The PDK used here is ASAP7 with modified .lib files: the timing, capacitance and power values were changed, while the .lef, .gds and wire RC files are unchanged. All results below are for the modified .lib, and differ from what the original PDK gives.

[src/rtl/mdu_pkg.sv]
// Shared encodings and defaults for the iterative multiply/divide unit.
package mdu_pkg;
  localparam int DEF_DATA_WIDTH = 32;
  localparam int DEF_CNT_WIDTH  = 5;

  typedef enum logic [1:0] {
    OP_MULT  = 2'b00,
    OP_MULTU = 2'b01,
    OP_DIV   = 2'b10,
    OP_DIVU  = 2'b11
  } op_e;

  typedef enum logic [1:0] {
    ST_IDLE = 2'b00,
    ST_RUN  = 2'b01,
    ST_FIX  = 2'b10
  } state_e;
endpackage

[src/rtl/mult_div_unit_if.sv]
// Operand/result bundle between the register file, control unit and the MDU.
interface mult_div_unit_if #(
  parameter int DATA_WIDTH = 32
) ();
  logic                  Start;
  logic [1:0]            Op;
  logic [DATA_WIDTH-1:0] Operand_A;
  logic [DATA_WIDTH-1:0] Operand_B;
  logic                  Hi_Write;
  logic                  Lo_Write;
  logic [DATA_WIDTH-1:0] Write_Data;
  logic                  Busy;
  logic                  Done;
  logic                  Div_By_Zero;
  logic [DATA_WIDTH-1:0] Hi;
  logic [DATA_WIDTH-1:0] Lo;

  modport master (
    output Start, Op, Operand_A, Operand_B, Hi_Write, Lo_Write, Write_Data,
    input  Busy, Done, Div_By_Zero, Hi, Lo
  );

  modport slave (
    input  Start, Op, Operand_A, Operand_B, Hi_Write, Lo_Write, Write_Data,
    output Busy, Done, Div_By_Zero, Hi, Lo
  );
endinterface

[src/rtl/mdu_step.sv]
// One combinational iteration: shift-add multiply (LSB first) or restoring divide (MSB first).
module mdu_step
  import mdu_pkg::*;
#(
  parameter int DATA_WIDTH = DEF_DATA_WIDTH
) (
  input  logic [2*DATA_WIDTH-1:0] acc,
  input  logic [DATA_WIDTH-1:0]   operand,
  input  logic                    in_bit,
  input  op_e                     op,
  output logic [2*DATA_WIDTH-1:0] acc_next,
  output logic                    q_bit
);
  localparam int W = DATA_WIDTH;

  logic [W:0] sum;
  logic [W:0] shifted;
  logic [W:0] trial;
  logic       borrow;

  always_comb begin
    sum      = {1'b0, acc[2*W-1:W]} + (in_bit ? {1'b0, operand} : '0);
    shifted  = {acc[2*W-1:W], in_bit};
    borrow   = shifted < {1'b0, operand};
    trial    = shifted - {1'b0, operand};
    acc_next = '0;
    q_bit    = 1'b0;
    unique case (op)
      OP_MULT, OP_MULTU: acc_next = {sum, acc[W-1:1]};
      default: begin
        // Quotient LSB is left clear here; the owner merges q_bit in.
        q_bit    = ~borrow;
        acc_next = {(borrow ? shifted[W-1:0] : trial[W-1:0]), acc[W-2:0], 1'b0};
      end
    endcase
  end
endmodule

[src/rtl/mult_div_unit.sv]
// Iterative MULT/MULTU/DIV/DIVU unit with HI/LO registers; fixed DATA_WIDTH+1 cycle latency.
module mult_div_unit
  import mdu_pkg::*;
#(
  parameter int DATA_WIDTH = DEF_DATA_WIDTH,
  parameter int CNT_WIDTH  = DEF_CNT_WIDTH
) (
  input  logic             Clock,
  input  logic             Reset_n,
  mult_div_unit_if.slave   bus
);
  localparam int W = DATA_WIDTH;
  localparam logic [CNT_WIDTH-1:0] LAST = CNT_WIDTH'(W - 1);

  state_e               state;
  op_e                  op_q;
  logic [W-1:0]         a_q, b_q;
  logic                 sign_a, sign_b;
  logic [2*W-1:0]       acc;
  logic [CNT_WIDTH-1:0] cnt;
  logic [W-1:0]         hi_q, lo_q;
  logic                 busy_q, done_q, dbz_q;

  // Operand capture: magnitudes for signed ops, raw values otherwise.
  logic   in_signed, in_sa, in_sb;
  assign in_signed = ~bus.Op[0];
  assign in_sa     = in_signed & bus.Operand_A[W-1];
  assign in_sb     = in_signed & bus.Operand_B[W-1];

  logic           is_div, step_bit, q_bit;
  logic [W-1:0]   step_operand;
  logic [2*W-1:0] acc_next;
  assign is_div       = op_q[1];
  assign step_bit     = is_div ? a_q[LAST - cnt] : b_q[cnt];
  assign step_operand = is_div ? b_q : a_q;

  mdu_step #(.DATA_WIDTH(W)) u_step (
    .acc      (acc),
    .operand  (step_operand),
    .in_bit   (step_bit),
    .op       (op_q),
    .acc_next (acc_next),
    .q_bit    (q_bit)
  );

  // Sign correction applied in FIX.
  logic [2*W-1:0] prod;
  logic [W-1:0]   quot, rem, a_raw;
  logic           b_zero;
  assign prod   = (op_q == OP_MULT && (sign_a ^ sign_b)) ? -acc : acc;
  assign quot   = (op_q == OP_DIV && (sign_a ^ sign_b)) ? -acc[W-1:0] : acc[W-1:0];
  assign rem    = (op_q == OP_DIV && sign_a) ? -acc[2*W-1:W] : acc[2*W-1:W];
  assign a_raw  = sign_a ? -a_q : a_q;
  assign b_zero = (b_q == '0);

  always_ff @(posedge Clock or negedge Reset_n) begin
    if (!Reset_n) begin
      state  <= ST_IDLE;
      op_q   <= OP_MULT;
      a_q    <= '0;
      b_q    <= '0;
      sign_a <= 1'b0;
      sign_b <= 1'b0;
      acc    <= '0;
      cnt    <= '0;
      hi_q   <= '0;
      lo_q   <= '0;
      busy_q <= 1'b0;
      done_q <= 1'b0;
      dbz_q  <= 1'b0;
    end else begin
      done_q <= 1'b0;
      dbz_q  <= 1'b0;
      unique case (state)
        ST_IDLE: begin
          if (bus.Start) begin
            op_q   <= op_e'(bus.Op);
            a_q    <= in_sa ? -bus.Operand_A : bus.Operand_A;
            b_q    <= in_sb ? -bus.Operand_B : bus.Operand_B;
            sign_a <= in_sa;
            sign_b <= in_sb;
            acc    <= '0;
            cnt    <= '0;
            busy_q <= 1'b1;
            state  <= ST_RUN;
          end else begin
            if (bus.Hi_Write) hi_q <= bus.Write_Data;
            if (bus.Lo_Write) lo_q <= bus.Write_Data;
          end
        end
        ST_RUN: begin
          acc <= acc_next | {{(2*W-1){1'b0}}, q_bit};
          cnt <= cnt + 1'b1;
          if (cnt == LAST) state <= ST_FIX;
        end
        ST_FIX: begin
          if (is_div && b_zero) begin
            lo_q <= '1;
            hi_q <= a_raw;
          end else if (is_div) begin
            lo_q <= quot;
            hi_q <= rem;
          end else begin
            hi_q <= prod[2*W-1:W];
            lo_q <= prod[W-1:0];
          end
          done_q <= 1'b1;
          dbz_q  <= is_div & b_zero;
          busy_q <= 1'b0;
          state  <= ST_IDLE;
        end
        default: state <= ST_IDLE;
      endcase
    end
  end

  assign bus.Busy        = busy_q;
  assign bus.Done        = done_q;
  assign bus.Div_By_Zero = dbz_q;
  assign bus.Hi          = hi_q;
  assign bus.Lo          = lo_q;
endmodule
[src/flat_wrapper.sv]
// flat-port wrapper written by rule: the top's interface ports become plain ports
module mult_div_unit_flat import mdu_pkg::*;
#(
  parameter int DATA_WIDTH = DEF_DATA_WIDTH,
  parameter int CNT_WIDTH  = DEF_CNT_WIDTH
)
  (Clock, Reset_n, bus_Start, bus_Op, bus_Operand_A, bus_Operand_B, bus_Hi_Write, bus_Lo_Write, bus_Write_Data, bus_Busy, bus_Done, bus_Div_By_Zero, bus_Hi, bus_Lo);
  mult_div_unit_if #(.DATA_WIDTH(DATA_WIDTH)) bus_i ();
  input  logic Clock;
  input  logic Reset_n;
  input wire logic [$bits(bus_i.Start)-1:0] bus_Start;
  input wire logic [$bits(bus_i.Op)-1:0] bus_Op;
  input wire logic [$bits(bus_i.Operand_A)-1:0] bus_Operand_A;
  input wire logic [$bits(bus_i.Operand_B)-1:0] bus_Operand_B;
  input wire logic [$bits(bus_i.Hi_Write)-1:0] bus_Hi_Write;
  input wire logic [$bits(bus_i.Lo_Write)-1:0] bus_Lo_Write;
  input wire logic [$bits(bus_i.Write_Data)-1:0] bus_Write_Data;
  output wire logic [$bits(bus_i.Busy)-1:0] bus_Busy;
  output wire logic [$bits(bus_i.Done)-1:0] bus_Done;
  output wire logic [$bits(bus_i.Div_By_Zero)-1:0] bus_Div_By_Zero;
  output wire logic [$bits(bus_i.Hi)-1:0] bus_Hi;
  output wire logic [$bits(bus_i.Lo)-1:0] bus_Lo;
  assign bus_i.Start = bus_Start;
  assign bus_i.Op = bus_Op;
  assign bus_i.Operand_A = bus_Operand_A;
  assign bus_i.Operand_B = bus_Operand_B;
  assign bus_i.Hi_Write = bus_Hi_Write;
  assign bus_i.Lo_Write = bus_Lo_Write;
  assign bus_i.Write_Data = bus_Write_Data;
  assign bus_Busy = bus_i.Busy;
  assign bus_Done = bus_i.Done;
  assign bus_Div_By_Zero = bus_i.Div_By_Zero;
  assign bus_Hi = bus_i.Hi;
  assign bus_Lo = bus_i.Lo;
  mult_div_unit #(.DATA_WIDTH(DATA_WIDTH), .CNT_WIDTH(CNT_WIDTH)) u_core (.Clock(Clock), .Reset_n(Reset_n), .bus(bus_i));
endmodule
[config.mk]
export PLATFORM = asap7
export DESIGN_NAME = mult_div_unit_flat
export DESIGN_NICKNAME = d
export VERILOG_FILES = /design/src/rtl/mdu_pkg.sv /design/src/rtl/mult_div_unit_if.sv /design/src/rtl/mdu_step.sv /design/src/rtl/mult_div_unit.sv /design/src/flat_wrapper.sv
export SDC_FILE = /design/constraint.sdc
export NUM_CORES = 1
export LEC_CHECK = 0
export ABC_CLOCK_PERIOD_IN_PS = 635
export BUFFER_PORTS_ARGS = -buffer_cell BUFx4_ASAP7_75t_R
export CORE_AREA = 0.5 0.5 25.5 25.7
export CORNER = TC
export CTS_CLUSTER_DIAMETER = 50
export CTS_CLUSTER_SIZE = 30
export DETAILED_ROUTE_END_ITERATION = 12
export DIE_AREA = 0 0 26 26.2
export PLACE_DENSITY = 0.78
export REMOVE_ABC_BUFFERS = 1
export SLEW_MARGIN = 15
export SYNTH_ARGS = -nofsm -noshare
export SYNTH_HDL_FRONTEND = slang
export SYNTH_SLANG_ARGS = --single-unit
export TC_NLDM_LIB_FILES = /design/modified/asap7sc7p5t_AO_RVT_TT_nldm_211120.lib /design/modified/asap7sc7p5t_INVBUF_RVT_TT_nldm_220122.lib /design/modified/asap7sc7p5t_OA_RVT_TT_nldm_211120.lib /design/modified/asap7sc7p5t_SIMPLE_RVT_TT_nldm_211120.lib /design/modified/asap7sc7p5t_SEQ_RVT_TT_nldm_220123.lib
export TNS_END_PERCENT = 10
[constraint.sdc]
# times in ps, capacitances in fF
create_clock -name Clock -period 635 [get_ports Clock]
set_input_delay 63.5 -clock Clock [delete_from_list [all_inputs] [get_ports Clock]]
set_output_delay 63.5 -clock Clock [all_outputs]
set_load 1 [all_outputs]
[asap7_excerpts/config.mk]
# Excerpt of asap7/config.mk
# A value set with ?= is a default, which the design's own settings replace.
export DONT_USE_CELLS          = *x1p*_ASAP7* *xp*_ASAP7*
export DONT_USE_CELLS          += SDF* ICG*
export PLACE_DENSITY ?= 0.60
export MIN_ROUTING_LAYER       ?= M2
export MIN_CLK_ROUTING_LAYER   ?= M4
export MAX_ROUTING_LAYER       ?= M7
[asap7_excerpts/tech.lef]
# Excerpt of asap7/lef/asap7_tech_1x_201209.lef
LAYER M2
  TYPE ROUTING ;
  DIRECTION HORIZONTAL ;
  WIDTH 0.018 ;
  PITCH 0.045 0.036 ;
END M2
LAYER M3
  TYPE ROUTING ;
  DIRECTION VERTICAL ;
  PITCH 0.036 ;
  WIDTH 0.018 ;
END M3
LAYER M4
  TYPE ROUTING ;
  DIRECTION HORIZONTAL ;
  PITCH 0.048 ;
  WIDTH 0.024 ;
END M4
LAYER M5
  TYPE ROUTING ;
  DIRECTION VERTICAL ;
  PITCH 0.048 ;
  WIDTH 0.024 ;
END M5
LAYER M6
  TYPE ROUTING ;
  DIRECTION HORIZONTAL ;
  PITCH 0.064 ;
  WIDTH 0.032 ;
END M6
LAYER M7
  TYPE ROUTING ;
  DIRECTION VERTICAL ;
  PITCH 0.064 ;
  WIDTH 0.032 ;
  TYPE ROUTING ;
  DIRECTION VERTICAL ;
END M7
# Excerpt of asap7/lef/asap7sc7p5t_28_R_1x_220121a.lef
SITE asap7sc7p5t
  CLASS CORE ;
  SIZE 0.054 BY 0.270 ;
END asap7sc7p5t
[asap7_excerpts/setRC.tcl]
# Excerpt of asap7/setRC.tcl
# Resistance in kohm and capacitance in fF, per um of wire. Final timing uses extracted values instead.
set_layer_rc -layer M2 -resistance 4.62311E-02 -capacitance 1.84542E-01
set_layer_rc -layer M3 -resistance 3.63251E-02 -capacitance 1.53955E-01
set_layer_rc -layer M4 -resistance 2.03083E-02 -capacitance 1.89434E-01
set_layer_rc -layer M5 -resistance 1.93005E-02 -capacitance 1.71593E-01
set_layer_rc -layer M6 -resistance 1.18619E-02 -capacitance 1.76146E-01
set_layer_rc -layer M7 -resistance 1.25311E-02 -capacitance 1.47030E-01
set_wire_rc -signal -resistance 3.23151E-02 -capacitance 1.73323E-01
set_wire_rc -clock -resistance 5.13971E-02 -capacitance 1.44549E-01
[asap7_excerpts/modified/cells.lib]
/* Modified .lib (not the original ASAP7 values) */
/* Excerpt of the modified library that the flow read. Cells: for some kinds of gate, the type with
   the most instances after synthesis (run 1). It also covers part of the worst setup path after
   synthesis (run 1). Delay tables are given for some arcs of that path, cut to the rows and columns
   near its slews and loads. Where several tables fit an arc's edges, the slowest sets its delay;
   tables that set no delay on this path are left out. The other tables are samples, cut to their
   first index points. Units and nominal conditions, the same in each file, are given once. Other
   cells, attributes and tables are omitted. */
/* /design/modified/asap7sc7p5t_AO_RVT_TT_nldm_211120.lib (modified) */
library (asap7sc7p5t_AO_RVT_TT_nldm_211120) {
  delay_model : table_lookup;
  capacitive_load_unit (1,ff);
  leakage_power_unit : "1pW";
  time_unit : "1ps";
  voltage_unit : "1V";
  input_threshold_pct_fall : 50;
  input_threshold_pct_rise : 50;
  nom_voltage : 0.7;
  output_threshold_pct_fall : 50;
  output_threshold_pct_rise : 50;
  slew_lower_threshold_pct_fall : 10;
  slew_lower_threshold_pct_rise : 10;
  slew_upper_threshold_pct_fall : 90;
  slew_upper_threshold_pct_rise : 90;
  lu_table_template (delay_template_7x7_x1) {
    variable_1 : input_net_transition;
    variable_2 : total_output_net_capacitance;
  }
  power_lut_template (power_template_7x7_x1) {
    variable_1 : input_transition_time;
    variable_2 : total_output_net_capacitance;
  }
  cell (AO21x1_ASAP7_75t_R) {
    area : 0.08748;
    leakage_power () {
      value : 99.4931;
    }
    pin (Y) {
      direction : output;
      function : "(A1 * A2) + (B)";
      timing () {
        related_pin : "A1";
        timing_sense : positive_unate;
        timing_type : combinational;
        cell_rise (delay_template_7x7_x1) {
          index_1 ("40, 80");
          index_2 ("0.72, 1.44, 2.88, 5.76");
          values ( \
            "18.5662, 21.2553, 26.1442, 35.437", \
            "22.1361, 24.9058, 29.8707, 39.1933" \
          );
        }
      }
      internal_power () {
        related_pin : "B";
        when : "(!A1 * !A2)";
        rise_power (power_template_7x7_x1) {
          index_1 ("5, 10");
          index_2 ("0.72, 1.44, 2.88");
          values ( \
            "0.133415, 0.138766, 0.143147", \
            "0.127924, 0.132973, 0.137515" \
          );
        }
      }
    }
    pin (A1) {
      direction : input;
      capacitance : 0.589387;
    }
    pin (A2) {
      direction : input;
      capacitance : 0.604221;
    }
    pin (B) {
      direction : input;
      capacitance : 0.604981;
    }
  }
}
/* /design/modified/asap7sc7p5t_INVBUF_RVT_TT_nldm_220122.lib (modified) */
library (asap7sc7p5t_INVBUF_RVT_TT_nldm_211120) {
  lu_table_template (delay_template_7x7_x1) {
    variable_1 : input_net_transition;
    variable_2 : total_output_net_capacitance;
  }
  cell (BUFx2_ASAP7_75t_R) {
    area : 0.0729;
    leakage_power () {
      value : 196.453;
    }
    pin (Y) {
      direction : output;
      function : "A";
      timing () {
        related_pin : "A";
        timing_sense : positive_unate;
        timing_type : combinational;
        cell_fall (delay_template_7x7_x1) {
          index_1 ("10, 20, 40");
          index_2 ("2.88, 5.76, 11.52");
          values ( \
            "24.6182, 30.1974, 40.4568", \
            "28.4282, 33.9364, 44.304", \
            "35.4269, 41.028, 51.3288" \
          );
        }
      }
    }
    pin (A) {
      direction : input;
      capacitance : 0.550307;
    }
  }
  cell (INVx1_ASAP7_75t_R) {
    area : 0.04374;
    leakage_power () {
      value : 57.8094;
    }
    pin (Y) {
      direction : output;
      function : "!A";
      timing () {
        related_pin : "A";
        timing_sense : negative_unate;
        timing_type : combinational;
        cell_rise (delay_template_7x7_x1) {
          index_1 ("40, 80");
          index_2 ("0.72, 1.44");
          values ( \
            "17.5727, 23.1824", \
            "23.6139, 31.4981" \
          );
        }
      }
    }
    pin (A) {
      direction : input;
      capacitance : 0.663323;
    }
  }
}
/* /design/modified/asap7sc7p5t_OA_RVT_TT_nldm_211120.lib (modified) */
library (asap7sc7p5t_OA_RVT_TT_nldm_211120) {
  lu_table_template (delay_template_7x7_x1) {
    variable_1 : input_net_transition;
    variable_2 : total_output_net_capacitance;
  }
  cell (OA21x2_ASAP7_75t_R) {
    area : 0.10206;
    leakage_power () {
      value : 254.285;
    }
    pin (Y) {
      direction : output;
      function : "(A1 * B) + (A2 * B)";
    }
    pin (A1) {
      direction : input;
      capacitance : 0.615699;
    }
    pin (A2) {
      direction : input;
      capacitance : 0.649229;
    }
    pin (B) {
      direction : input;
      capacitance : 0.635646;
    }
  }
  cell (OA33x2_ASAP7_75t_R) {
    area : 0.1458;
    pin (Y) {
      direction : output;
      function : "(A1 * B1) + (A1 * B2) + (A1 * B3) + (A2 * B1) + (A2 * B2) + (A2 * B3) + (A3 * B1) + (A3 * B2) + (A3 * B3)";
      timing () {
        related_pin : "B2";
        timing_sense : positive_unate;
        timing_type : combinational;
        when : "(A1 * !A2 * !A3 * !B1 * !B3)";
        cell_rise (delay_template_7x7_x1) {
          index_1 ("20, 40");
          index_2 ("1.44, 2.88, 5.76");
          values ( \
            "33.2835, 37.6238, 45.0469", \
            "40.2329, 44.5886, 52.2606" \
          );
        }
      }
    }
    pin (A1) {
      direction : input;
      capacitance : 0.572486;
    }
    pin (A2) {
      direction : input;
      capacitance : 0.539271;
    }
    pin (A3) {
      direction : input;
      capacitance : 0.61099;
    }
    pin (B1) {
      direction : input;
      capacitance : 0.609237;
    }
    pin (B2) {
      direction : input;
      capacitance : 0.587719;
    }
    pin (B3) {
      direction : input;
      capacitance : 0.649425;
    }
  }
}
/* /design/modified/asap7sc7p5t_SIMPLE_RVT_TT_nldm_211120.lib (modified) */
library (asap7sc7p5t_SIMPLE_RVT_TT_nldm_211120) {
  lu_table_template (delay_template_7x7_x1) {
    variable_1 : input_net_transition;
    variable_2 : total_output_net_capacitance;
  }
  power_lut_template (power_template_7x7_x1) {
    variable_1 : input_transition_time;
    variable_2 : total_output_net_capacitance;
  }
  cell (AND2x2_ASAP7_75t_R) {
    area : 0.08748;
    leakage_power () {
      value : 187.233;
    }
    pin (Y) {
      direction : output;
      function : "(A * B)";
    }
    pin (A) {
      direction : input;
      capacitance : 0.497826;
    }
    pin (B) {
      direction : input;
      capacitance : 0.542112;
    }
  }
  cell (AND3x1_ASAP7_75t_R) {
    area : 0.08748;
    pin (Y) {
      direction : output;
      function : "(A * B * C)";
      timing () {
        related_pin : "A";
        timing_sense : positive_unate;
        timing_type : combinational;
        cell_fall (delay_template_7x7_x1) {
          index_1 ("10, 20, 40");
          index_2 ("1.44, 2.88");
          values ( \
            "22.1285, 28.0249", \
            "26.1688, 32.0891", \
            "31.8651, 37.9377" \
          );
        }
      }
    }
    pin (A) {
      direction : input;
      capacitance : 0.607448;
    }
    pin (B) {
      direction : input;
      capacitance : 0.569605;
    }
    pin (C) {
      direction : input;
      capacitance : 0.568859;
    }
  }
  cell (FAx1_ASAP7_75t_R) {
    area : 0.20412;
    pin (CON) {
      direction : output;
      function : "(!A * !B) + (!A * !CI) + (!B * !CI)";
      timing () {
        related_pin : "CI";
        timing_sense : negative_unate;
        timing_type : combinational;
        when : "(A * !B)";
        cell_fall (delay_template_7x7_x1) {
          index_1 ("20, 40, 80");
          index_2 ("1.44, 2.88");
          values ( \
            "25.287, 34.5422", \
            "32.35, 41.5985", \
            "42.2358, 54.5584" \
          );
        }
      }
    }
    pin (SN) {
      direction : output;
      function : "(A * B * !CI) + (A * !B * CI) + (!A * B * CI) + (!A * !B * !CI)";
    }
    pin (A) {
      direction : input;
      capacitance : 1.84523;
    }
    pin (B) {
      direction : input;
      capacitance : 2.01668;
    }
    pin (CI) {
      direction : input;
      capacitance : 1.5094;
    }
  }
  cell (MAJx2_ASAP7_75t_R) {
    area : 0.13122;
    leakage_power () {
      value : 338.223;
    }
    pin (Y) {
      direction : output;
      function : "(A * B) + (A * C) + (B * C)";
    }
    pin (A) {
      direction : input;
      capacitance : 0.603594;
    }
    pin (B) {
      direction : input;
      capacitance : 1.13899;
    }
    pin (C) {
      direction : input;
      capacitance : 0.9686;
    }
  }
  cell (NAND2x1_ASAP7_75t_R) {
    area : 0.08748;
    leakage_power () {
      value : 118.606;
    }
    pin (Y) {
      direction : output;
      function : "(!A) + (!B)";
      timing () {
        related_pin : "B";
        timing_sense : negative_unate;
        timing_type : combinational;
        cell_rise (delay_template_7x7_x1) {
          index_1 ("5, 10, 20");
          index_2 ("0.72, 1.44");
          values ( \
            "5.47235, 7.46369", \
            "6.6053, 8.55959", \
            "8.65046, 10.9069" \
          );
        }
      }
    }
    pin (A) {
      direction : input;
      capacitance : 1.19812;
    }
    pin (B) {
      direction : input;
      capacitance : 1.1983;
    }
  }
  cell (NOR2x1_ASAP7_75t_R) {
    area : 0.08748;
    leakage_power () {
      value : 119.812;
    }
    pin (Y) {
      direction : output;
      function : "(!A * !B)";
    }
    pin (A) {
      direction : input;
      capacitance : 0.981333;
    }
    pin (B) {
      direction : input;
      capacitance : 0.996836;
    }
  }
  cell (NOR3x1_ASAP7_75t_R) {
    area : 0.16038;
    pin (Y) {
      direction : output;
      function : "(!A * !B * !C)";
      timing () {
        related_pin : "C";
        timing_sense : negative_unate;
        timing_type : combinational;
        cell_rise (delay_template_7x7_x1) {
          index_1 ("10, 20, 40");
          index_2 ("0.72, 1.44, 2.88");
          values ( \
            "15.2411, 18.5305, 25.0086", \
            "17.85, 21.2533, 27.7579", \
            "21.2926, 25.1422, 32.2615" \
          );
        }
      }
    }
    pin (A) {
      direction : input;
      capacitance : 1.28952;
    }
    pin (B) {
      direction : input;
      capacitance : 1.25265;
    }
    pin (C) {
      direction : input;
      capacitance : 1.2105;
    }
  }
  cell (OR3x1_ASAP7_75t_R) {
    area : 0.08748;
    leakage_power () {
      value : 165.961;
    }
    pin (Y) {
      direction : output;
      function : "(A) + (B) + (C)";
      timing () {
        related_pin : "B";
        timing_sense : positive_unate;
        timing_type : combinational;
        cell_fall (delay_template_7x7_x1) {
          index_1 ("20, 40");
          index_2 ("0.72, 1.44");
          values ( \
            "33.4434, 37.3175", \
            "38.2821, 42.2034" \
          );
        }
      }
    }
    pin (A) {
      direction : input;
      capacitance : 0.644745;
    }
    pin (B) {
      direction : input;
      capacitance : 0.602838;
    }
    pin (C) {
      direction : input;
      capacitance : 0.603149;
    }
  }
  cell (TIEHIx1_ASAP7_75t_R) {
    area : 0.04374;
    leakage_power () {
      value : 0.94698;
    }
    pin (H) {
      direction : output;
      function : "1";
    }
  }
  cell (XNOR2x2_ASAP7_75t_R) {
    area : 0.16038;
    leakage_power () {
      value : 432.863;
    }
    pin (Y) {
      direction : output;
      function : "(A * B) + (!A * !B)";
      timing () {
        related_pin : "B";
        timing_sense : negative_unate;
        timing_type : combinational;
        when : "!A";
        cell_rise (delay_template_7x7_x1) {
          index_1 ("10, 20");
          index_2 ("1.44, 2.88");
          values ( \
            "22.8978, 25.4237", \
            "25.1961, 27.7411" \
          );
        }
      }
      internal_power () {
        related_pin : "B";
        when : "!A";
        rise_power (power_template_7x7_x1) {
          index_1 ("5, 10");
          index_2 ("1.44, 2.88, 5.76");
          values ( \
            "0.763918, 0.776145, 0.78816", \
            "0.757742, 0.769462, 0.781037" \
          );
        }
      }
    }
    pin (A) {
      direction : input;
      capacitance : 0.933749;
    }
    pin (B) {
      direction : input;
      capacitance : 0.902734;
    }
  }
}
/* /design/modified/asap7sc7p5t_SEQ_RVT_TT_nldm_220123.lib (modified) */
library (asap7sc7p5t_SEQ_RVT_TT_nldm_220123) {
  lu_table_template (delay_template_7x7) {
    variable_1 : input_net_transition;
    variable_2 : total_output_net_capacitance;
  }
  power_lut_template (passive_power_template_7x1) {
    variable_1 : input_transition_time;
  }
  cell (DFFASRHQNx1_ASAP7_75t_R) {
    area : 0.37908;
    leakage_power () {
      value : 334.724;
    }
    pin (QN) {
      direction : output;
      function : "IQN";
      timing () {
        related_pin : "CLK";
        timing_sense : non_unate;
        timing_type : rising_edge;
        cell_fall (delay_template_7x7) {
          index_1 ("5, 10, 20");
          index_2 ("1.44, 2.88, 5.76");
          values ( \
            "44.1811, 51.0842, 61.2904", \
            "45.492, 52.3985, 62.6046", \
            "48.0448, 54.9527, 65.1607" \
          );
        }
      }
    }
    pin (CLK) {
      direction : input;
      capacitance : 0.527705;
      internal_power () {
        when : "(!D * !RESETN * !SETN * !QN)";
        rise_power (passive_power_template_7x1) {
          index_1 ("5, 10, 20");
          values ( \
            "0.341778, 0.338058, 0.331812" \
          );
        }
      }
    }
    pin (D) {
      direction : input;
      capacitance : 0.640314;
    }
    pin (RESETN) {
      direction : input;
      capacitance : 0.843361;
    }
    pin (SETN) {
      direction : input;
      capacitance : 1.23057;
    }
    ff (IQN,IQNN) {
      clear : "!SETN";
      clocked_on : "CLK";
      next_state : "!D";
      preset : "!RESETN";
    }
  }
}
(results with the modified .lib)
Use of the excerpt's cells after synthesis (run 1)
instances and area
  cell                           count  total area (µm²)
  AO21x1                         298    26.069
  NAND2x1                        233    20.383
  BUFx2                          217    15.819
  XNOR2x2                        215    34.482
  DFFASRHQNx1                    206    78.090
  AND2x2                         177    15.484
  OA21x2                         161    16.432
  INVx1                          146    6.386
  OR3x1                          133    11.635
  AND3x1                         114    9.973
  MAJx2                          79     10.366
  NOR2x1                         66     5.774
  NOR3x1                         12     1.925
  FAx1                           2      0.408
  OA33x2                         2      0.292
  TIEHIx1                        1      0.044
  types not in the excerpt (27)  672    86.037
  total                          2734   339.597

Worst setup path after synthesis (run 1), arc by arc
No wires, ideal clock.

start of the path
  path type = reg-to-reg
  launch clock arrival = 0.0 ps

arcs
  cell         pins       edge in and out  slew at the input (ps)  load capacitance (fF)  arc delay (ps)  arrival at the output (ps)
  DFFASRHQNx1  CLK to QN  rise to fall     0.0                     2.87                   49.7            49.7
  BUFx2        A to Y     fall to fall     28.9                    5.03                   35.7            85.4
  AND2x2       A to Y     fall to fall     22.9                    0.87                   30.4            115.8
  AO211x2      B to Y     fall to fall     10.6                    0.43                   18.1            134.0
  OA211x2      B to Y     fall to fall     6.3                     1.81                   41.3            175.3
  NOR3x1       C to Y     fall to rise     19.1                    0.58                   17.0            192.3
  OA33x2       B2 to Y    rise to rise     27.0                    1.10                   34.7            227.0
  BUFx2        A to Y     rise to rise     13.3                    9.76                   39.7            266.6
  BUFx2        A to Y     rise to rise     48.9                    10.49                  51.2            317.8
  AO21x1       A1 to Y    rise to rise     52.7                    2.64                   26.5            344.3
  FAx1         CI to CON  rise to fall     22.3                    2.05                   30.0            374.3
  INVx1        A to Y     fall to rise     51.3                    0.92                   21.0            395.4
  AOI221x1     B1 to Y    rise to fall     23.9                    0.51                   13.9            409.3
  AO221x1      C to Y     fall to fall     20.9                    2.12                   31.7            441.1
  AO221x1      B1 to Y    fall to fall     17.5                    1.95                   28.7            469.7
  OR4x1        C to Y     fall to fall     16.4                    1.76                   47.4            517.1
  AND3x1       A to Y     fall to fall     23.0                    2.05                   29.6            546.7
  OR3x1        B to Y     fall to fall     20.5                    1.20                   36.1            582.8
  NAND2x1      B to Y     fall to rise     16.4                    0.90                   8.5             591.3
  XNOR2x2      B to Y     rise to fall     10.7                    0.54                   25.8            617.1
  AND2x2       B to Y     fall to fall     7.0                     0.80                   22.1            639.2
  XNOR2x2      B to Y     fall to rise     10.0                    0.46                   21.2            660.4
  AO221x1      A2 to Y    rise to rise     6.8                     0.64                   20.9            681.3

end of the path
  arrival time = 681.3 ps
  required time = 620.2 ps
  slack = -61.1 ps

(results with the modified .lib)
==> flow_metrics.py, run 1 <==
metrics = {
    "routing": {
        "viasPerCell": 8.95,
        "ant_nets": 0,
        "dr_total_vias": 28800,
        "drc_errors": 0,
        "wire_per_inst_um": 3.01,
        "routed_wl_mm": 9.71,
        "drtIter0Drc": 825,
        "drtPass1Iterations": 4,
    },
    "synth": {
        "synth_ff_type": "DFFASRHQNx1",
        "syn_area_per_cell_um2": 0.124,
        "netlist_area_um2": 340,
        "async_reset_ff_share_pct": 100,
        "ys_ff_latch": 206,
        "ys_types": 43,
        "syn_inst": 2734,
        "ys_seq_area_share_pct": 23.0,
        "yosysWarnings": 1,
    },
    "clock_network": {
        "htreeDepth": 1,
        "cts-root-buf": "BUFx8",
        "numClockSinks": 206,
        "numCtsBuffers": 10,
        "clkLatencyLatePin_ps": 90,
        "clk_path_buf_depth": 3,
        "cts_tree": "done",
        "clkTransAtPathRegs_ps": 23,
    },
    "critical_path": {
        "cpPeakStageDelay_ps": 67,
        "crit_fanout": 7,
        "worstPathArrival_ps": 712,
        "crit_type": "flop to flop",
        "cp_cell_sequence": "BUFx6f > AND2x4 > AO211x2 > OA211x2 > NOR3x1 > OA33x2 > AO21x1 > FAx1 > INVx1 > AOI221x1 > AO221x1 > AO221x1 > OR4x1 > AND3x1 > BUFx3 > OA21x2 > XNOR2x2 > OR3x1 > AO21x1 > AO32x1",
        "cp-end-kind": "flop",
        "slowest_stage": "DFFASRHQNx1",
        "crit_required_ps": 718,
        "cp-start-kind": "flop",
    },
    "global_route": {
        "grt_usage_pct": 16.6,
        "overflow": 0,
        "grt_pass1_vias": 25000,
        "grt_pass1_wl_mm": 14.2,
        "grt_max_degree": 140,
    },
    "placement": {
        "dpl.hpwl_mm": 7.47,
        "numPortBuffers": 169,
        "place_ws_ps": 2.43,
        "gp_congestion": 0.657,
    },
    "outcome": {
        "run_status": "finished, final reports clean",
    },
    "cells_and_area": {
        "drive_gt1_share_pct": 40.1,
        "antenna_cells": 0,
        "seq_area_um2": 78.1,
        "fillers": 3243,
        "multi_input_area_um2": 239,
        "nets": 3143,
        "synthToLayoutAreaGrowth_pct": 9.74,
    },
    "die": {
        "die_area_um2": 681,
        "fp-row-count": 93,
        "dieHeight_um": 26.2,
        "coreArea_um2": 626,
        "pin_count": 170,
        "start_util_pct": 54.2,
        "die_w_um": 26,
    },
    "worst_hold_path": {
        "hold_path.class": "input pin to async pin",
    },
    "sta": {
        "hold_viol_final": 0,
        "fin_crit_sh_pct": 99.0,
        "clock_skew_ps": 10.4,
        "layout_min_cycle_time_ps": 629,
        "maxSlewHeadroom_pct": 18.8,
        "rsz0062_at_grt": "yes",
        "tightest_slew_ps": 260,
        "fin_ws_ps": 6.10,
        "setup_viol": 0,
        "slew_viol_final": 0,
        "max_freq_mhz": 1590,
    },
    "flow_run": {
        "drv_cap": 0,
    },
}
[Yosys cell counts (all sizes together), types with 79 or more instances]
library cell	n	share of area, %
XNOR2	215	10
OR2	91	2.3
BUF	221	4.8
NAND2	233	6.0
DFFASRHQN	206	23
AND3	115	3.0
MAJ	79	3.1
OA21	161	4.8
OR3	133	3.4
INV	146	1.9
AND2	177	4.6
AO21	299	7.7
[cell type report]
cell class	count	area share, %
tie cells	206	2.42
repair buffers	308	8.45
clock buffers	11	0.829
inverters	146	1.73
well taps	186	1.46
clock inverters	1	0.0196
flip-flops and latches	206	21.0
multi-input cells	2160	64.1
[flip-flops by register name (all words and copies together), names as in the netlist, 2 cells and up]
name / count
u_core.a_q: 32
u_core.acc: 64
u_core.b_q: 32
u_core.bus.Hi: 32
u_core.bus.Lo: 32
u_core.cnt: 5
u_core.op_q: 2
u_core.state: 2
[placed cells by master, fill, tap and decap left out, types with 27 or more instances in the layout]
| cell type | netlist | routed |
|---|---|---|
| INVx1 | 146 | 144 |
| OAI22x1 | 31 | 31 |
| XOR2x2 | 49 | 49 |
| AOI21x1 | 68 | 68 |
| XNOR2x2 | 215 | 215 |
| AO221x1 | 38 | 38 |
| OR2x2 | 91 | 91 |
| NAND2x1 | 233 | 233 |
| AND4x1 | 72 | 72 |
| AO31x2 | 27 | 27 |
| BUFx3 | 4 | 114 |
| TIEHIx1 | 1 | 206 |
| DFFASRHQNx1 | 206 | 206 |
| BUFx4 | 0 | 168 |
| OA21x2 | 161 | 161 |
| MAJx2 | 79 | 79 |
| OR4x1 | 29 | 29 |
| AND3x1 | 114 | 114 |
| AO21x1 | 298 | 297 |
| NOR2x1 | 66 | 66 |
| AND2x2 | 177 | 175 |
| OR3x1 | 133 | 133 |
| OA211x2 | 64 | 64 |
| OAI21x1 | 49 | 49 |
[path summary, 6_finish.rpt]
| path | from | to | slack, ps | depth (start not counted) |
|---|---|---|---|---|
| worst max-delay path | u_core.cnt[0] | u_core.acc[46] | 6 | 20 |
| worst min-delay path | Reset_n | u_core.a_q[12] | 1 | 2 |
| worst max register to register | u_core.cnt[0] | u_core.acc[46] | 6 | 20 |
| worst min register to register | u_core.bus.Lo[25] | u_core.bus.Lo[25] | 43 | 1 |
| max in group asynchronous | Reset_n | u_core.bus.Hi[18] | 389 | 5 |
| min in group Clock | bus_Op[0] | u_core.op_q[0] | 5 | 2 |
[cells by family (layout without fill, tap and decap cells)]
logic type	count (synthesis)	count (layout)	synth area share, %
compound gates	857	857	29.0
xor+xnor	264	264	12.5
fa+ha+maj	81	81	3.17
buf+inv	367	466	6.64
flops	206	206	23.0
other cells	1	206	0.0129
simple gates	958	958	25.7
[stage by stage]
stage | hold WS, ps | TNS [ps] | std cells | util, % | cell area, µm²
6_report | 1.28 | 0 | 3224 | 59.5 | 373
5_1_grt | 1.07 | -6.94 | 3224 | 59.5 | 373
4_1_cts | 1.78 | 0 | 3217 | 59.2 | 371
3_5_place_dp | 44.0 | 0 | 3204 | 58.7 | 368
3_3_place_gp | 43.4 | 0 | 3204 | 58.7 | 368
2_1_floorplan | 42.3 | -57627 | 2718 | - | 332
[routing by layer]
| layer | vias to the layer above | wire length (µm) | track usage (%) |
|---|---|---|---|
| M5 | 2 | 355 | 3.64 |
| M6 | 0 | 1 | 0 |
| M7 | - | 0 | 0 |
| M3 | 2715 | 4780 | 34.3 |
| M4 | 336 | 1540 | 5.27 |
| M2 | 15700 | 3030 | 37.8 |
| M1 | 10100 | - | - |
[worst max-delay path: cells and delay by family (launching register included)]
family / cells / cell delay [ps]
compound gates: 10 / 271
simple gates: 5 / 156
buf+inv: 3 / 79
flops: 1 / 67
fa+ha+maj: 1 / 26
xor+xnor: 1 / 22
[what timing repair did]
action / 4_1_cts / 5_1_grt
hold endpoints to repair: 23 / 0
hold buffers: 1 / 0
resized for setup: 0 / 9
endpoints found under the setup margin: 0 / 6
setup buffers: 0 / 3
Power of run 1 is not shown: default switching activity piles up to over one toggle a cycle in this logic, so the estimate is an artifact.
==> run 2, diff against run 1 <==
Settings changed: ABC_CLOCK_PERIOD_IN_PS 635 to 790, CELL_PAD_IN_SITES_DETAIL_PLACEMENT from default to 0, CELL_PAD_IN_SITES_GLOBAL_PLACEMENT from default to 2, CORE_AREA 0.5 0.5 25.5 25.7 to 0.5 0.5 28.4 28.6, DIE_AREA 0 0 26 26.2 to 0 0 28.9 29.1, PLACE_DENSITY 0.78 to default, PLACE_DENSITY_LB_ADDON from default to 0.1.
Clock period 635 ps to 790 ps, I/O delays scaled along.
(results with the modified .lib)
==> run 2 against run 1 <==
Against the previous run: sequential share of layout area rose by 0.49 points; design area fell by 2.3%; core utilization fell by 12 points; maximum frequency fell by 11%; clock skew rose by 0.31 ps; register-to-register slack improved by 77 ps; critical path type unchanged; critical endpoint is now u_core.acc[58]; highest routed layer is now M5.
==> flow_metrics.py, run 2 (synthesis results as in run 1) <==
metrics = {
    "critical_path": {
        "r2r-end": "u_core.acc[58]",
        "crit_type": "flop to flop",
        "r2r_cells": 20,
        "r2r_start": "u_core.cnt[0]",
        "cp-start-kind": "flop",
        "reg2reg_setup_slack_ps": 83,
        "crit_required_ps": 875,
        "slowest_stage": "DFFASRHQNx1",
        "cpPeakStageDelay_ps": 74,
        "cp_common_cell": "AO21x1",
        "worstPathArrival_ps": 791,
        "crit_fanout": 28,
        "cp-end-kind": "flop",
        "cp_cell_sequence": "INVx1 > BUFx3 > OA211x2 > AO21x1 > NOR3x1 > OA33x2 > AO21x1 > FAx1 > INVx1 > AOI221x1 > AO221x1 > AO221x1 > OR4x1 > NAND2x1 > AOI21x1 > AO21x1 > OA21x2 > XOR2x2 > OA211x2 > OR3x1",
    },
    "cells_and_area": {
        "finalNonFillerCells": 3192,
        "antenna_cells": 0,
        "nets": 3039,
        "drive_gt1_share_pct": 37.9,
        "fin_util_pct": 47.1,
        "layout_commonest_cell": "AO21x1",
        "layout_common_cells": "AO21x1, NAND2x1, XNOR2x2",
        "synthToLayoutAreaGrowth_pct": 7.21,
        "largest_reg_flops": 64,
        "stdcell_area_um2": 364,
        "regMostFlops": "u_core.acc",
    },
    "clock_network": {
        "cts-root-buf": "BUFx8",
        "clk_path_buf_depth": 3,
        "clkLatencyLatePin_ps": 95,
        "clkTransAtPathRegs_ps": 29,
        "cts_tree": "done",
        "htreeDepth": 1,
        "numCtsBuffers": 10,
        "numClockSinks": 206,
    },
    "outcome": {
        "run_status": "finished, final reports clean",
    },
    "placement": {
        "gp_congestion": 0.615,
        "place_area_um2": 361,
        "place_inst": 3179,
        "dpl.hpwl_mm": 8.07,
        "numPortBuffers": 169,
    },
    "die": {
        "die_w_um": 28.9,
        "pin_count": 170,
        "dieHeight_um": 29.1,
        "start_util_pct": 43.9,
        "die_area_um2": 841,
        "fp-row-count": 103,
        "coreArea_um2": 773,
    },
    "global_route": {
        "grt_pass1_wl_mm": 15.4,
        "overflow": 0,
        "grt_pass1_vias": 24200,
        "grt_max_degree": 84,
        "grt_usage_pct": 14.9,
    },
    "sta": {
        "maxSlewHeadroom_pct": 26.1,
        "fin_crit_sh_pct": 89.4,
        "tightest_slew_ps": 237,
        "setup_viol": 0,
        "tns_ps": 0,
        "clock_skew_ps": 10.7,
        "layout_min_cycle_time_ps": 707,
        "slew_viol_final": 0,
        "hold_viol_final": 0,
        "max_freq_mhz": 1420,
        "rsz0062_at_grt": "no",
    },
    "routing": {
        "dr_total_vias": 28100,
        "drtIter0Drc": 645,
        "drtPass1Iterations": 4,
        "ant_nets": 0,
        "viasPerCell": 8.80,
        "wire_per_inst_um": 3.39,
        "routed_wl_mm": 10.8,
        "drc_errors": 0,
    },
    "flow_run": {
        "drv_cap": 0,
    },
    "worst_hold_path": {
        "hold_path.class": "input pin to async pin",
    },
}
==> run 2: changes by cell type in the layout (fill, tap and decap cells not counted), sizes merged <==
cell	change
CKINVDC	+1
BUF	-105
==> run 2: cell type report <==
| class | instances | area (µm²) |
|---|---|---|
| tie | 206 | 9.01 |
| sequential | 206 | 78.1 |
| clock inverter | 2 | 0.452 |
| inverter | 146 | 6.44 |
| fill | 4259 | 409 |
| tap | 258 | 7.52 |
| clock buffer | 10 | 2.77 |
| multi-input combinational | 2160 | 239 |
| timing repair buffer | 204 | 20.9 |
==> run 2: worst max-delay path by stage <==
stage	start	endpoint	slack, ps
2_1_floorplan	u_core.op_q[1]	u_core.acc[48]	-585
3_3_place_gp	u_core.cnt[0]	u_core.acc[48]	110
3_5_place_dp	u_core.cnt[0]	u_core.acc[58]	103
4_1_cts	u_core.cnt[0]	u_core.acc[58]	100
5_1_grt	u_core.cnt[0]	u_core.acc[48]	74
6_report	u_core.cnt[0]	u_core.acc[58]	83
==> run 2: metrics by stage <==
| stage | hold slack (ps) | setup slack [ps] |
|---|---|---|
| 2_1_floorplan | 42.3 | -585 |
| 3_3_place_gp | 43.4 | 110 |
| 3_5_place_dp | 43.9 | 103 |
| 4_1_cts | 7.67 | 99.9 |
| 5_1_grt | 7.15 | 74.3 |
| 6_report | 12.8 | 83.4 |
==> run 2: timing repair <==
action	in CTS	in global routing
hold buffers	0	1
resized for setup	0	0
setup buffers	0	0
endpoints found under the hold margin	0	4
==> run 2: critical path: cells and delay by family (launching register included) <==
| family | cells | cell delay (ps) |
|---|---|---|
| compound gates | 11 | 329 |
| fa+ha+maj | 1 | 33 |
| buf+inv | 3 | 109 |
| xor+xnor | 1 | 20 |
| simple gates | 4 | 119 |
| flops | 1 | 74 |
==> run 2: layer usage <==
layer	global-route usage, %	up-vias	wire (µm)
M5	2.06	0	217
M1	-	9867	-
M7	0	-	0
M6	0	0	0
M2	36.4	16100	4220
M4	3.40	195	1040
M3	30.8	1930	5330
Power of run 2 is left out for the same reason.
==> run 3, diff against run 2 <==
--- a/config.mk
+++ b/config.mk
@@ -9,2 +9,3 @@
 export BUFFER_PORTS_ARGS = -buffer_cell BUFx4_ASAP7_75t_R
+export CAP_MARGIN = 20
 export CELL_PAD_IN_SITES_DETAIL_PLACEMENT = 0
==> constraint.sdc (replaced) <==
# times in ps, capacitances in fF
create_clock -name Clock -period 790 [get_ports Clock]
set_input_delay 0 -clock Clock [delete_from_list [all_inputs] [get_ports Clock]]
set_output_delay 0 -clock Clock [all_outputs]
set_load 1 [all_outputs]
(results with the modified .lib)
==> run 3 against run 2 <==
Against the previous run: wire length rose by 2.5%; maximum frequency fell by 6.0%; final cell count rose by 9.4%; hold slack got worse by 9.3 ps; non-clock buffer count rose by 300; clock-buffer cell count rose by 1; first-iteration DRC count rose by 19%; sequential cell count did not move; setup slack got worse by 45 ps.
==> flow_metrics.py, run 3 (synthesis results as in run 1) <==
metrics = {
    "outcome": {
        "run_status": "finished, final reports clean",
    },
    "sta": {
        "clock_skew_ps": 12.4,
        "hold_viol_final": 0,
        "maxSlewHeadroom_pct": 28.0,
        "fin_crit_sh_pct": 95.2,
        "max_freq_mhz": 1330,
        "setup_viol": 0,
        "tightest_slew_ps": 230,
        "slew_viol_final": 0,
        "layout_min_cycle_time_ps": 752,
        "rsz0062_at_grt": "no",
    },
    "clock_network": {
        "cts_tree": "done",
        "clk_path_buf_depth": 3,
        "clkLatencyLatePin_ps": 94,
        "cts-root-buf": "BUFx8",
        "numCtsBuffers": 10,
        "clkTransAtPathRegs_ps": 26,
        "numClockSinks": 206,
        "htreeDepth": 1,
    },
    "die": {
        "start_util_pct": 43.9,
        "dieHeight_um": 29.1,
        "pin_count": 170,
        "fp-row-count": 103,
        "coreArea_um2": 773,
        "die_area_um2": 841,
        "die_w_um": 28.9,
    },
    "cells_and_area": {
        "synthToLayoutAreaGrowth_pct": 13.9,
        "fillers": 4276,
        "layout_common_cells": "AO21x1, BUFx2, NAND2x1",
        "finalNonFillerCells": 3492,
        "regMostFlops": "u_core.acc",
        "largest_reg_flops": 64,
        "layout_commonest_cell": "AO21x1",
        "drive_gt1_share_pct": 43.7,
        "antenna_cells": 0,
        "nets": 3339,
    },
    "routing": {
        "viasPerCell": 8.48,
        "wire_per_inst_um": 3.17,
        "drtPass1Iterations": 4,
        "wl_m3_mm": 5.53,
        "dr_wl_m4_mm": 1.12,
        "dr_total_vias": 29600,
        "drtIter0Drc": 765,
        "wl_m2_mm": 4.23,
        "drc_errors": 0,
        "routed_wl_mm": 11.1,
        "ant_nets": 0,
    },
    "placement": {
        "gp_congestion": 0.620,
        "place_inst": 3180,
        "dpl.hpwl_mm": 8.07,
        "numPortBuffers": 169,
    },
    "global_route": {
        "grt_pass1_wl_mm": 15.8,
        "grt_max_degree": 113,
        "grt_pass1_vias": 25900,
        "overflow": 0,
        "grt_usage_pct": 15.3,
    },
    "critical_path": {
        "worstPathArrival_ps": 827,
        "slowest_stage": "DFFASRHQNx1",
        "crit_type": "flop to flop",
        "cp-end-kind": "flop",
        "cp_cell_sequence": "INVx1 > BUFx3 > OA211x2 > AO21x1 > NOR3x1 > OA33x2 > BUFx3 > AND3x1 > NAND2x1 > FAx1 > OAI21x1 > NAND2x1 > AO22x1 > AO221x1 > AND3x1 > AOI211x1 > XNOR2x2 > AO221x1",
        "cp-start-kind": "flop",
        "cpPeakStageDelay_ps": 102,
        "cp_top_family": "compound AO/OA/AOI/OAI gates",
        "crit_required_ps": 865,
        "reg2reg_setup_slack_ps": 38,
        "crit_fanout": 55,
        "path_buf_inv": 3,
    },
    "flow_run": {
        "drv_cap": 0,
    },
    "worst_hold_path": {
        "hold_path.class": "input pin to async pin",
    },
}
## run 3: metal layers
metal	global-route usage, %	part of all wire (%)	up-vias
M7	0	0	-
M6	0	0	0
M5	1.83	1.8	2
M4	3.92	10	193
M3	31.8	50	2059
M2	36.8	38	16900
M1	-	-	10500
## run 3: layout make-up
type,instances,area (µm²),share of cell area [%]
multi-input combinational,2160,239,61.8
sequential,206,78.1,20.2
timing repair buffer,504,43.7,11.3
tie,206,9.01,2.33
tap,258,7.52,1.94
inverter,146,6.44,1.67
clock buffer,11,3.09,0.799
clock inverter,1,0.0729,0.0188
## run 3: final timing paths
kind / start / to / depth (start not counted)
worst min register to register: u_core.bus.Lo[2] / u_core.bus.Lo[2] / 1
min in group Clock: bus_Write_Data[19] / u_core.bus.Lo[19] / 6
worst max register to register: u_core.cnt[0] / u_core.acc[57] / 18
worst max-delay path: u_core.cnt[0] / u_core.acc[57] / 18
max in group asynchronous: Reset_n / u_core.acc[32] / 9
worst min-delay path: Reset_n / u_core.acc[2] / 6
## run 3: metrics by stage
stage               worst slack (ps)  TNS (ps)  utilization (%)  area (µm²)  hold WS, ps
floorplan                       -585    -37477                -         332        -16.1
global placement                56.6         0             46.7         361         20.6
detailed placement              50.8         0             46.7         361         20.3
CTS                             46.6         0             49.9         386       0.0559
global route                    16.6         0             50.0         387       0.0101
finish                          37.9         0             50.0         387         3.49
## run 3: worst reg2reg max path, delay by kind of cell, from the launching register on
kind	cells	stage delay, ps
DFF	1	102
xor gates and xnor gates	1	24
adders and majority gates	1	44
AOI/OAI and AO/OA	8	249
buffers and inverters	3	168
and+or+nand+nor	5	152
## run 3: repair_timing
action,in CTS,in global routing
setup buffers,0,0
hold buffers,298,0
hold endpoints to repair,199,0
Power of run 3 is left out for the same reason.
